==> src/rtl/tanh_arg_cond.sv <==
// tanh_arg_cond: folds a signed argument into the tanh core's [0, ZMAX] domain and restores the sign on its result
module tanh_arg_cond #(
   parameter int                 word_SZ = 18,
   parameter int                 frac_SZ = 16,
   parameter logic [word_SZ-1:0] ZMAX    = word_SZ'(1) << frac_SZ,
   parameter int                 LAT     = 33
) (
   input  logic               clk,
   input  logic               rst_n,
   input  logic               in_valid,
   input  logic [word_SZ-1:0] in_data,
   output logic [word_SZ-1:0] core_angle,
   input  logic [word_SZ-1:0] core_result,
   output logic               out_valid,
   output logic [word_SZ-1:0] out_data,
   output logic               out_clip,
   output logic [15:0]        clip_count
);
   localparam logic [word_SZ-1:0] MOST_NEG = {1'b1, {(word_SZ-1){1'b0}}};
   logic [word_SZ-1:0] mag, angle_q, angle_d, data_q, data_d;
   logic               clip, valid_q, clip_q, clip_d;
   // {valid, sign, clip}: [0] travels alongside core_angle, [LAT] meets its core_result
   logic [LAT:0][2:0]  sb_q, sb_d;
   logic [15:0]        cnt_q, cnt_d;
   // Input stage: fold to magnitude, clip to ZMAX, tag a sideband entry, count clips
   always_comb begin
      mag     = in_data[word_SZ-1] ? -in_data : in_data;
      clip    = (in_data == MOST_NEG) || (mag > ZMAX);
      angle_d = in_valid ? (clip ? ZMAX : mag) : '0;
      sb_d    = {sb_q[LAT-1:0], {in_valid, in_valid & in_data[word_SZ-1], in_valid & clip}};
      cnt_d   = (in_valid && clip && cnt_q != 16'hFFFF) ? cnt_q + 16'd1 : cnt_q;
   end
   // Output stage: restore the sign when the leaving entry is valid, otherwise hold
   always_comb begin
      data_d = sb_q[LAT][2] ? (sb_q[LAT][1] ? -core_result : core_result) : data_q;
      clip_d = sb_q[LAT][2] ? sb_q[LAT][0] : clip_q;
   end
   // State registers; the core itself is unreset, its stale output is masked by sideband valid
   always_ff @(posedge clk or negedge rst_n) begin
      if (!rst_n) begin
         angle_q <= '0;
         sb_q    <= '0;
         valid_q <= 1'b0;
         data_q  <= '0;
         clip_q  <= 1'b0;
         cnt_q   <= '0;
      end else begin
         angle_q <= angle_d;
         sb_q    <= sb_d;
         valid_q <= sb_q[LAT][2];
         data_q  <= data_d;
         clip_q  <= clip_d;
         cnt_q   <= cnt_d;
      end
   end
   assign core_angle = angle_q;
   assign out_valid  = valid_q;
   assign out_data   = data_q;
   assign out_clip   = clip_q;
   assign clip_count = cnt_q;
endmodule

==> config.mk <==
export PLATFORM = asap7
export DESIGN_NAME = tanh_arg_cond
export DESIGN_NICKNAME = d
export VERILOG_FILES = /design/src/rtl/tanh_arg_cond.sv
export SDC_FILE = /design/constraint.sdc
export NUM_CORES = 1
export LEC_CHECK = 0
export ABC_AREA = 1
export BUFFER_PORTS_ARGS = -buffer_cell BUFx4_ASAP7_75t_R
export CAP_MARGIN = 20
export CORE_MARGIN = 0.5
export CORE_UTILIZATION = 25
export CORNER = TC
export DETAILED_ROUTE_END_ITERATION = 8
export PLACE_DENSITY = 0.4
export SYNTH_ARGS = -nofsm -noshare
export SYNTH_HDL_FRONTEND = slang
export SYNTH_SLANG_ARGS = --single-unit
==> constraint.sdc <==
# times in ps, capacitances in fF
create_clock -name clk -period 280 [get_ports clk]
set_input_delay 14 -clock clk [delete_from_list [all_inputs] [get_ports clk]]
set_output_delay 14 -clock clk [all_outputs]
set_load 1 [all_outputs]
# Word-level counts from Yosys, hierarchy flattened
# Index checks and enable logic that the tools add are counted.
[op_classes]
n_addsub = 3
magnitude_cmp = 1
eq_ne = 2
mux = 4
n_bitwise = 2
n_reduce_logical = 3
[op_table]
columns = ["operator", "count"]
rows = [
  ["two-way mux 18 bit", 4],
  ["negator 18 bit", 2],
  ["equality test 18 bit (second input constant)", 1],
  ["> comparator 18 x 17 -> 1 bit (second input constant)", 1],
  ["adder 16 x 1 -> 16 bit (second input constant)", 1],
  ["!= test 16 bit (second input constant)", 1],
  ["AND 1 bit", 2],
  ["logical AND 1 bit", 2],
  ["logical OR 1 bit", 1],
]
[word_totals]
ff_bits = 156
inputBits = 39

# Logic depth before layout (Yosys ltp)
# Gate-level depths: netlist (run 1).
[logic_depth]
word_depth = 6
ltp_mapped = 9
ltp_nobuf = 8

# Worst setup path before layout (run 1)
# Ideal clock, no wire load.
[synth_timing]
path_kind = "register to register"
start = "register cnt_q[0] (netlist: clip_count[0])"
end = "register cnt_q[10] (netlist: clip_count[10])"
setup_ps = 24.3
arrival_time_ps = 241.9
required_time_ps = 255.7
slack_ps = 13.8
stages_incl_launch_ff = 7
n_path_buf = 0
period_less_slack_ps = 266.2
cell_sequence = "DFFASRHQNx1 -> NOR2x1 -> NAND3x1 -> NOR3x1 -> NAND2x1 -> XOR2x2 -> OAI21x1"
[synth_between]
elab_chain_len = 2
[synth_rtl]
columns = ["element", "line", "rtl"]
rows = [
  ["start: declaration", "24", "logic [15:0] cnt_q, cnt_d;"],
  ["start signal: assignment", "53", "cnt_q <= cnt_d;"],
  ["parallel branches: the longest is 2 deep, another holds adder 16 x 1 -> 16 bit", "-", ""],
]
# Several ways; the timed one is not identified.
# A chain may end at the register's enable or synchronous reset.

# Final worst setup path (run 1)
[layout_timing]
start = "register cnt_q[2] (netlist: clip_count[2])"
end = "register cnt_q[8] (netlist: clip_count[8])"
# The elaborated chain is that of the path after synthesis.

==> run summary, run 1 <==
Among all flip-flop cells after synthesis, the most frequent one is DFFASRHQNx1_ASAP7_75t_R. The tightest min-delay check is of the in -> reg type. In the finished design, the share of the clock period the worst path needs comes to 0.948. The number of placed I/O pins came out at between 90 and 100. For the pin with the worst max-slew slack, the measured transition is 137 ps. In the detailed route, the total length drawn on M3 is around 740 um. The core box area is around 370 um2. The number of warnings issued by yosys came out at 1. The number of global-route vias before repair came out at between 5000 and 6000. The average via count per standard cell came out at ~5.1. The power share of the sequential group is 0.383. Detailed placement ended at an HPWL of approximately 1.1 mm. For this design the ratio of total power to cell area is 11600 nW/um2.

STA classifies the critical path endpoint as a flip-flop. The first global-routing pass estimated 2.64 mm of wire. The worst-case register-to-register setup slack is 15 ps.

The number of buffer cells added on primary ports came out at 91. The pin count of the biggest net entering global routing is 49. Synthesis handed over a netlist of slightly below 600 instances. The die extent in x came out at around 20 um.

The average footprint of a synthesized cell is ~0.16 um2. The max-slew violation total from the final report is 0. The finished layout holds around 1100 standard cells, fillers aside. The smallest clock period supported by the final layout is computed as ~270 ps. The via total after detailed routing is a little under 6000.

The count of endpoints failing setup in the final report came out at 0. The total die area came out at around 420 um2. The run finished with clean final reports. The number of nets at the end of the flow came out at 1018. The insertion delay of the later-clocked pin in the worst-skew pair came out at about 90 ps. Across every metal layer, demand over resource in global routing totals 0.0501. Ranked by instance count, the synthesized netlist is headed by 177 x INVx1_ASAP7_75t_R, 155 x DFFASRHQNx1_ASAP7_75t_R, 52 x NOR2x1_ASAP7_75t_R. The highest clock rate is 3.77 GHz. Setup repair after global routing left no endpoint under its margin. Summed over all nets, the switching power comes to approximately 0.00048 W. The worst endpoint data arrival time came out at 334 ps.

The sequential share of the synthesized area is 0.622. In this run the deepest clock path goes through 2 buffers. The number of cell rows came out at 71. The first-pass iteration count of the detailed router came out at 4.

The level count of the clock H-tree came out at 4. The summed instance area of the synthesized netlist is ~95 um2. The clock buffer count from CTS came out at 17.

Along the worst hold path, the cell count comes to 5. The area share of the leading cell type in the synthesized netlist came out at 0.622. Sorting the synthesized cells by area gives the leading types as DFFASRHQNx1_ASAP7_75t_R 62%, INVx1_ASAP7_75t_R 8.2%, NOR2x1_ASAP7_75t_R 4.8%.

The number of distinct standard cells referenced by the synthesized netlist is 28. The count of final hold-check violations is 0. The setup clock skew after layout came out at around 10 ps. The total global routing overflow is 0.

Summed over all instances, the cell type with the most area after synthesis is DFFASRHQNx1_ASAP7_75t_R. After detailed routing, the average wire length per cell comes to 1.39 um. The area added between synthesis and finish is 36.8%.

The post-synthesis sequential element count is 155. The placed standard-cell area is 115 um2. The max-slew headroom at the worst pin came out at 0.571. TritonCTS built the clock tree.

After detailed routing, the wire length on M2 is about 700 um. The async set-or-reset flop fraction in the synthesized netlist is 1.00. The largest fanout on the critical path is 7.

Counting cells, the worst reg-to-reg path comes to 7. The worst register-to-register path begins at clip_count[2]. The source of the worst hold timing path is core_result[5].

INVx1_ASAP7_75t_R is the most common cell in the netlist. The fraction of layout instances using a drive strength above 1 came out at 0.324. The total number of clock tree sinks came out at about 160. The placer's final routability congestion estimate is ~0.52. The fraction of power consumed by combinational cells came out at 0.228.

The worst slack after detailed placement is around 7.4 ps. The clock network power share is 0.388. The critical path class is reg -> reg. For the worst setup path, the data required time is 349 ps. The tree is rooted in a BUFx4_ASAP7_75t_R. The capturing point of the worst reg2reg path is clip_count[8].

The initial utilization of the core area, before any placement, comes to 0.254. The post-route total power came out at between 0.0015 and 0.002 W. The maximum VDD drop is roughly 4 mV. After detailed placement, the design holds a cell count of 985.

The wire length after detailed routing is around 1.6 mm. The clock transition at the register clock pins on the worst setup and hold paths after CTS came out at around 17 ps. Summed over all failing endpoints, the final setup total negative slack is 0 ps.

STA classifies the critical path startpoint as a flip-flop. The total internal power came out at between 0.001 and 0.0015 W. The M4 wirelength from detailed routing is ~110 um. The chip height is ~20 um. The first routing iteration left a little under 80 violations. The diode insertion count for antenna repair is 0. The buffers inserted during post-CTS setup optimization came out at 0. The switching power as a share of total power is 0.319. The final worst setup slack came out at between 10 and 15 ps. For hold timing, the worst endpoint is out_data[5]. The leakage power of the design came out at 82.7 nW.

The number of max-cap violations is 0. The remaining design rule violation count came out at 0. The count of antenna-violating nets left after detailed routing came out at 0. The final instance area came out at 129 um2.

The number of fill cells in the layout is around 1900.
-- cell type report --
type / count / area [um2] / area share
timing repair buffer: 224 / 19.3 / 0.149
clock buffer: 19 / 3.72 / 0.0288
tap: 142 / 4.14 / 0.0320
clock inverter: 13 / 1.55 / 0.0120
sequential: 155 / 58.8 / 0.454
inverter: 182 / 8.06 / 0.0624
tie: 156 / 6.82 / 0.0528
multi-input combinational: 243 / 27.0 / 0.209
-- how the worst max path moves through the flow --
stage / from / to / slack [ps]
3_3_place_gp: clip_count[2] / clip_count[10] / 9
5_1_grt: clip_count[2] / clip_count[9] / 5
6_report: clip_count[2] / clip_count[8] / 15
2_1_floorplan: clip_count[0] / clip_count[10] / 14
3_5_place_dp: clip_count[2] / clip_count[10] / 7
4_1_cts: clip_count[2] / clip_count[10] / 7
-- stage by stage --
stage                     utilization  hold WS (ps)
final                           0.348          7.47
after global routing            0.348         0.590
after CTS                       0.346          1.69
after detailed placement        0.310          20.9
after global placement          0.310          21.1
after floorplan                     -         -7.16
-- critical path, cell delays in order (launching register included) --
cell and delay (ps):
DFFASRHQNx1_ASAP7_75t_R 68, INVx2_ASAP7_75t_R 25, NAND3x2_ASAP7_75t_R 21, NOR2x1_ASAP7_75t_R 20, AND3x1_ASAP7_75t_R 36, NOR2x2_ASAP7_75t_R 29, AND2x2_ASAP7_75t_R 33, NOR2x2_ASAP7_75t_R 9
-- power by group through the flow --
stage          Clock [W]  Sequential (W)  Combinational (W)
2_1_floorplan          0        0.000589           0.000190
3_3_place_gp           0        0.000589           0.000311
3_5_place_dp           0        0.000589           0.000310
4_1_cts         0.000603        0.000577           0.000343
5_1_grt         0.000625        0.000579           0.000365
6_report        0.000585        0.000577           0.000343
-- cells by family after synthesis --
group / count (synthesis) / share of synthesized area
buffers and inverters: 193 / 0.0950
DFF: 155 / 0.622
and+or+nand+nor: 122 / 0.127
AOI/OAI and AO/OA: 89 / 0.101
xor gates and xnor gates: 32 / 0.0543
other: 2 / 0.000925
-- per-layer routing --
| layer | vias to the layer above | GRT usage | part of all wire |
|---|---|---|---|
| M1 | 2328 | - | - |
| M2 | 3226 | 0.117 | 0.44 |
| M5 | 0 | 0.0134 | 0.022 |
| M6 | 0 | 0 | 0 |
| M4 | 41 | 0.0216 | 0.067 |
| M3 | 183 | 0.0946 | 0.47 |
| M7 | - | 0 | 0 |
-- repair_timing --
action	4_1_cts	5_1_grt
hold endpoints to repair	198	12
hold buffers	113	4
endpoints found under the setup margin	0	2
gates resized for setup	0	2
-- placed cells by master (no fill, tap or decap), types with 26 or more instances in the layout --
master | synthesis | layout
TIEHIx1_ASAP7_75t_R | 1 | 155
NAND2x1_ASAP7_75t_R | 27 | 27
XOR2x2_ASAP7_75t_R | 28 | 28
AO21x1_ASAP7_75t_R | 26 | 26
BUFx2_ASAP7_75t_R | 7 | 117
DFFASRHQNx1_ASAP7_75t_R | 155 | 155
INVx1_ASAP7_75t_R | 177 | 177
BUFx4_ASAP7_75t_R | 0 | 92
OAI21x1_ASAP7_75t_R | 37 | 37
NOR2x1_ASAP7_75t_R | 52 | 52
-- sequential cells by signal (all words and copies together), names as in the netlist --
| signal | flops |
|---|---|
| sb_d | 99 |
| out_data | 18 |
| core_angle | 17 |
| out_valid | 1 |
| sb_q | 3 |
| clip_count | 16 |
| out_clip | 1 |
Note: power is estimated with default switching activity, not from simulation.
==> run 2: changes to the inputs <==
==> constraint.sdc (replaced) <==
# times in ps, capacitances in fF
create_clock -name clk -period 290 [get_ports clk]
set_input_delay 14.5 -clock clk [delete_from_list [all_inputs] [get_ports clk]]
set_output_delay 14.5 -clock clk [all_outputs]
set_load 1 [all_outputs]
==> run 2 against run 1 <==
Compared with the run above: die area unchanged; worst hold slack worse by 2.2 ps; sequential share of layout area up 0.32 points; critical path type unchanged; via count up 0.26%; critical endpoint is now clip_count[9]; clock-buffer cell count up 6; routed wire length up 0.51%; clock power down 2%; clock skew down 4.8 ps; cell count down 0.79%; setup slack better by 0.84 ps; first-iteration DRC count up 36%.
==> run summary, run 2 (synthesized netlist as in run 1, its figures left out) <==
The number of flip-flops in the largest register came out at 99 (unchanged). The DRC violation total after the first TritonRoute iteration is 106 (was 78). The clock root buffer master was BUFx4_ASAP7_75t_R (unchanged). The number of cell rows is 71 (unchanged). The total global routing overflow came out at 0 (unchanged). The total half-perimeter wirelength after legalization and detailed placement came out at 1.08 mm (was 1.07 mm). The capturing point of the worst reg2reg path was clip_count[9] (was clip_count[8]). The clock buffer count from CTS came to 17 (unchanged). The M3 layer wire length in the routed design came out at 757 um (was 737 um). The max-slew headroom at the worst pin is 0.441 (was 0.571). The number of buffer cells added on primary ports came out at 91 (unchanged). The first-pass iteration count of the detailed router came out at 2 (was 4). The total global-route track usage is 0.0509 (was 0.0501). The critical path class is reg -> reg (unchanged). The number of buffers between clock root and the deepest sink came out at 2 (unchanged). The accumulated negative setup slack is 0 ps (unchanged). The buffers inserted during post-CTS setup optimization came to 0 (unchanged). The number of fill cells in the layout came out at 1901 (was 1894). The pin count of the biggest net entering global routing is 51 (was 49).

The M4 wirelength from detailed routing is 89 um (was 105 um). The final period demand of the worst path came out at 275 ps (was 265 ps). The worst reg-to-reg path cell count came to 7 (unchanged). The placer's final routability congestion estimate came out at 0.511 (was 0.516). The placed standard-cell area is 115 um2 (about the same). The maximum VDD drop came out at 3.40 mV (was 3.99 mV).

The worst endpoint data arrival time is 337 ps (was 334 ps). The post-route M2 wirelength is 701 um (was 700 um). The insertion delay of the later-clocked pin in the worst-skew pair came out at 85 ps (was 90 ps). The count of antenna-violating nets left after detailed routing was 0 (unchanged). The period utilization came out at 0.947 (was 0.948). The wire length after detailed routing is 1.59 mm (was 1.58 mm). The worst hold-check path type was in -> async (was in -> reg). The power per cell area came out at 11300 nW/um2 (was 11600 nW/um2).

The number of nets at the end of the flow was 1009 (was 1018). The area added between synthesis and finish is 35.8% (was 36.8%). The end-of-flow core utilization came to 0.345 (was 0.348). The fraction of layout instances using a drive strength above 1 is 0.315 (was 0.324). The reg-to-reg critical path startpoint was clip_count[1] (was clip_count[2]).

The number of max-cap violations came out at 0 (unchanged). The leakage power of the design is 82.2 nW (was 82.7 nW). The average via count per standard cell came out at 5.15 (was 5.10).

The count of endpoints failing setup in the final report is 0 (unchanged). The die extent in x came to 20.4 um (unchanged). The worst-case register-to-register setup slack is 15 ps (about the same). The diode insertion count for antenna repair came out at 0 (unchanged). The origin of the worst setup path is clip_count[1] (was clip_count[2]). The level count of the clock H-tree is 4 (unchanged). The sort of element at the end of the critical path is a flip-flop (unchanged). The final worst setup slack is 15.5 ps (was 14.6 ps).

Result of the run: finished clean (unchanged). The required arrival time at the worst endpoint came out at 352 ps (was 349 ps). The number of global-route vias before repair was 5724 (was 5616). The mean routed wirelength per cell came to 1.41 um (was 1.39 um).

The core box area came out at 372 um2 (unchanged). The launching element type of the critical path was a flip-flop (unchanged). The post-cts hold buffer count is 112 (was 113).

The highest clock rate came to 3.64 GHz (was 3.77 GHz). Setup repair after global routing missed its margin: no (unchanged). The total die area came out at 418 um2 (unchanged). The clock transition at the register clock pins on the worst setup and hold paths after CTS came to 16 ps (was 17 ps).

The via total after detailed routing is 5793 (was 5778). The CTS tree was built (unchanged). The chip height came out at 20.4 um (unchanged). The first-pass GRT wire length came to 2.72 mm (was 2.64 mm).

The setup clock skew after layout is 5.66 ps (was 10.4 ps). The max-slew violation total from the final report came to 0 (unchanged). The initial cell density of the core came out at 0.254 (unchanged). The number of placed I/O pins is 93 (unchanged). The remaining design rule violation count is 0 (unchanged). Highest-count cells in the layout ignoring fill and taps: 177 x INVx1_ASAP7_75t_R, 155 x DFFASRHQNx1_ASAP7_75t_R, 155 x TIEHIx1_ASAP7_75t_R (unchanged). The final instance area came to 128 um2 (was 129 um2). The most common cell after layout, fill and taps aside is INVx1_ASAP7_75t_R (unchanged). The measured slew at the worst slew-check pin is 179 ps (was 137 ps). The worst slack after detailed placement came out at 11.3 ps (was 7.43 ps). The largest fanout on the critical path was 10 (was 7). The count of final hold-check violations came out at 0 (unchanged). The count of cells resized by post-cts repair is 0 (unchanged).

The total number of clock tree sinks came out at 155 (unchanged).
[run 2: final cells by class]
class / count / area (um2) / area share
inverters: 182 / 8.06 / 0.0628
flip-flops and latches: 155 / 58.8 / 0.458
well taps: 142 / 4.14 / 0.0323
tie cells: 156 / 6.82 / 0.0531
clock inverters: 7 / 0.642 / 0.00500
repair buffers: 215 / 18.8 / 0.146
clock buffers: 25 / 4.48 / 0.0349
multi-input cells: 243 / 26.7 / 0.208
[run 2: layer usage]
layer,track usage,share of wire,up-vias
M1,-,-,2312
M2,0.119,0.44,3290
M3,0.0994,0.48,145
M4,0.0164,0.056,46
M5,0.0157,0.025,0
M6,0,0,0
M7,0,0,-
[run 2: report_power, final]
part / leakage, nW / internal [W] / switching, W
clock network: 7.30 / 0.000324 / 0.000247
logic: 49.2 / 0.000164 / 0.000156
registers: 25.8 / 0.000530 / 0.0000285
total: 82.2 / 0.00102 / 0.000432
[run 2: per-stage QoR]
| step | hold slack, ps | std cells | power [W] |
|---|---|---|---|
| 6_report | 5.29 | 1125 | 0.00145 |
| 5_1_grt | 2.40 | 1125 | 0.00151 |
| 4_1_cts | 4.06 | 1125 | 0.00147 |
| 3_5_place_dp | 34.0 | 981 | 0.000863 |
| 3_3_place_gp | 34.0 | 981 | 0.000864 |
| 2_1_floorplan | -6.66 | 747 | 0.000752 |
[run 2: worst max-delay path, stage by stage (launching register included)]
cell	delay [ps]
DFFASRHQNx1_ASAP7_75t_R	64
NOR2x1_ASAP7_75t_R	27
NAND3x1_ASAP7_75t_R	28
NOR2x1_ASAP7_75t_R	24
AND3x1_ASAP7_75t_R	37
BUFx3_ASAP7_75t_R	39
NOR2x1_ASAP7_75t_R	18
AOI21x1_ASAP7_75t_R	13
[run 2: how the worst max path moves through the flow]
stage                     endpoint  slack [ps]
global placement    clip_count[10]          14
finish               clip_count[9]          15
floorplan           clip_count[10]          24
CTS                 clip_count[10]          10
detailed placement  clip_count[10]          11
global route        clip_count[10]         0.4
==> run 3: changes to the inputs <==
--- a/config.mk
+++ b/config.mk
@@ -12,6 +12,7 @@
 export CORE_UTILIZATION = 25
 export CORNER = TC
 export DETAILED_ROUTE_END_ITERATION = 8
+export GPL_TIMING_DRIVEN = 0
 export PLACE_DENSITY = 0.4
 export SYNTH_ARGS = -nofsm -noshare
 export SYNTH_HDL_FRONTEND = slang
==> run 3 against run 2 <==
Compared with the run above: global-route usage shrank 0.068 points; clock-buffer cell count down 5; sequential share of layout area shrank 0.47 points; cell count is 0.36% higher; combinational power rose by 2%; clock power shrank 2%; maximum frequency is 0.46% lower; critical path type unchanged; critical endpoint is now clip_count[8]; largest cell class unchanged.
==> run summary, run 3 (synthesized netlist as in run 1, its figures left out) <==
The DRC violation total after the first TritonRoute iteration is 126 (was 106). The slowest cell on the critical path is DFFASRHQNx1_ASAP7_75t_R (unchanged). The required arrival time at the worst endpoint was 356 ps (was 352 ps). The worst slack after detailed placement is -3.99 ps (was 11.3 ps).

The clock network power share came out at 0.387 (was 0.394). The number of placed I/O pins is 93 (unchanged). The max-slew headroom at the worst pin came out at 0.188 (was 0.441). The total number of clock tree sinks is 155 (unchanged). The number of max-cap violations came out at 0 (unchanged). The launching element type of the critical path is a flip-flop (unchanged). The M3 layer wire length in the routed design came out at 760 um (was 757 um). The reg-to-reg critical path startpoint was clip_count[0] (was clip_count[1]). The die extent in x is 20.4 um (unchanged). The post-route total power is 0.00145 W (about the same). The remaining design rule violation count came out at 0 (unchanged). The average via count per standard cell came out at 5.14 (was 5.15). The number of cells after detailed placement came out at 981 (unchanged).

The total half-perimeter wirelength after legalization and detailed placement came out at 1.09 mm (was 1.08 mm). The post-route M2 wirelength came out at 684 um (was 701 um). The fraction of power consumed by combinational cells is 0.226 (was 0.221). The worst-case register-to-register setup slack is 14 ps (was 15 ps). The clock buffer count from CTS came out at 17 (unchanged). The category of cells accounting for the largest share of critical-path delay is simple AND/OR/NAND/NOR gates (unchanged). The number of cell rows came to 71 (unchanged).

The total internal power is 0.000999 W (was 0.00102 W). The core box area is 372 um2 (unchanged). The worst reg-to-reg path cell count is 7 (unchanged). The count of antenna-violating nets left after detailed routing is 0 (unchanged).

The measured slew at the worst slew-check pin came out at 260 ps (was 179 ps). The insertion delay of the later-clocked pin in the worst-skew pair came to 86 ps (was 85 ps). The clock transition at the register clock pins on the worst setup and hold paths after CTS is 17 ps (was 16 ps). The number of flip-flops in the largest register was 99 (unchanged).

The final period demand of the worst path was 276 ps (was 275 ps). The chip height came out at 20.4 um (unchanged). The pin count of the biggest net entering global routing was 61 (was 51). The final worst setup slack came to 14.2 ps (was 15.5 ps). The diode insertion count for antenna repair came out at 0 (unchanged). The level count of the clock H-tree is 4 (unchanged). The first-pass GRT wire length is 2.66 mm (was 2.72 mm).

The mean routed wirelength per cell came out at 1.41 um (about the same). The number of buffers between clock root and the deepest sink is 2 (unchanged). The power per cell area is 11200 nW/um2 (was 11300 nW/um2).

The number of standard cells in the final layout excluding fillers was 1129 (was 1125). The max-slew violation total from the final report is 0 (unchanged). The total die area came out at 418 um2 (unchanged). The worst stage delay on the critical path is 74 ps (was 64 ps). The number of buffer cells added on primary ports is 90 (was 91).

The capturing point of the worst reg2reg path is clip_count[8] (was clip_count[9]). The setup clock skew after layout came to 5.32 ps (was 5.66 ps). The largest fanout on the critical path came out at 8 (was 10).

The highest clock rate came out at 3.63 GHz (was 3.64 GHz). The first-pass iteration count of the detailed router came to 2 (unchanged). The count of final hold-check violations came out at 0 (unchanged). The total global-route track usage came out at 0.0502 (was 0.0509). The placer's final routability congestion estimate came out at 0.514 (was 0.511). The worst hold-check path type is in -> reg (was in -> async). The switching power as a share of total power came out at 0.310 (was 0.298).

The sum of buffers and inverters on the critical path came out at 0 (was 1). The area added between synthesis and finish came out at 37.2% (was 35.8%). The number of global-route vias before repair is 5635 (was 5724).

The worst endpoint data arrival time was 342 ps (was 337 ps). The period utilization is 0.951 (was 0.947). Critical Path, Cell by Cell: NOR2x2, NAND3x2, NOR2x1, AND3x1, NOR2x2, AND2x2, NOR2x2 (was NOR2x1, NAND3x1, NOR2x1, AND3x1, BUFx3, NOR2x1, AOI21x1).

The initial cell density of the core is 0.254 (unchanged). The M4 wirelength from detailed routing came to 101 um (was 89 um). The clock root buffer master is BUFx4_ASAP7_75t_R (unchanged). The count of endpoints failing setup in the final report is 0 (unchanged). The most common cell after layout, fill and taps aside is INVx1_ASAP7_75t_R (unchanged). The accumulated negative setup slack came out at 0 ps (unchanged).

Result of the run: finished clean (unchanged). The instance count along the most critical hold path is 6. The path length in cells of the critical path is 7 (unchanged).

The CTS tree is built (unchanged). The leakage power of the design is 83.1 nW (was 82.2 nW). The worst hold path begins at in_data[1]. For hold timing, the worst endpoint is core_angle[2]. The most used cell along the critical path is NOR2x2_ASAP7_75t_R (was NOR2x1_ASAP7_75t_R). The maximum VDD drop came out at 3.81 mV (was 3.40 mV). Setup repair after global routing missed its margin: no (unchanged). The switching power of the nets came out at 0.000450 W (was 0.000432 W). The via total after detailed routing was 5806 (was 5793). The number of nets at the end of the flow is 1014 (was 1009). The sort of element at the end of the critical path is a flip-flop (unchanged). Highest-count cells in the layout ignoring fill and taps: 177 x INVx1_ASAP7_75t_R, 155 x DFFASRHQNx1_ASAP7_75t_R, 155 x TIEHIx1_ASAP7_75t_R (unchanged). The end-of-flow core utilization was 0.349 (was 0.345). The total global routing overflow came out at 0 (unchanged). The power share of the sequential group came to 0.388 (was 0.385). The fraction of layout instances using a drive strength above 1 came out at 0.321 (was 0.315). The critical path class is reg -> reg (unchanged). The wire length after detailed routing came to 1.59 mm (about the same).
run 3: tightest hold or removal path: stages:
cell	delay, ps
BUFx2_ASAP7_75t_R	13
BUFx4_ASAP7_75t_R	23
NOR2x2_ASAP7_75t_R	13
NOR2x1_ASAP7_75t_R	11
XOR2x2_ASAP7_75t_R	23
NOR2x1_ASAP7_75t_R	10
run 3: how the worst max path moves through the flow:
| stage | start | endpoint |
|---|---|---|
| after floorplan | clip_count[0] | clip_count[10] |
| after global placement | clip_count[0] | clip_count[10] |
| after detailed placement | clip_count[0] | clip_count[11] |
| after CTS | clip_count[0] | clip_count[11] |
| after global routing | clip_count[0] | clip_count[8] |
| final | clip_count[0] | clip_count[8] |
run 3: what timing repair did:
| action | 4_1_cts | 5_1_grt |
|---|---|---|
| hold buffers | 114 | 0 |
| setup buffers | 0 | 2 |
| endpoints found under the hold margin | 95 | 0 |
| gates cloned | 0 | 1 |
| endpoints found under the setup margin | 5 | 12 |
| gates resized for setup | 2 | 1 |
run 3: routing by layer:
layer / part of all wire / track usage / vias to the layer above
M7: 0 / 0 / -
M6: 0 / 0 / 0
M5: 0.026 / 0.0168 / 0
M4: 0.064 / 0.0178 / 45
M3: 0.48 / 0.0956 / 175
M2: 0.43 / 0.117 / 3267
M1: - / - / 2319
run 3: stage by stage:
stage	hold WS [ps]	area, um2
detailed placement	31.5	115
global route	1.75	130
finish	8.41	130
CTS	3.34	129
global placement	33.4	115
floorplan	-6.66	101
run 3: cell type report:
| type | instances | area [um2] |
|---|---|---|
| timing repair inverter | 1 | 0.0583 |
| tie | 156 | 6.82 |
| multi-input combinational | 243 | 27.0 |
| tap | 142 | 4.14 |
| clock buffer | 20 | 3.95 |
| clock inverter | 11 | 1.43 |
| buffer | 11 | 0.919 |
| sequential | 155 | 58.8 |
| fill | 1931 | 242 |
| timing repair buffer | 208 | 18.6 |
| inverter | 182 | 8.06 |
run 3: power by group through the flow:
stage | combinational, W | sequential (W) | clock, W
final | 0.000327 | 0.000561 | 0.000560
after global routing | 0.000347 | 0.000564 | 0.000597
after CTS | 0.000323 | 0.000561 | 0.000581
after detailed placement | 0.000289 | 0.000572 | 0
after global placement | 0.000284 | 0.000573 | 0
after floorplan | 0.000184 | 0.000568 | 0
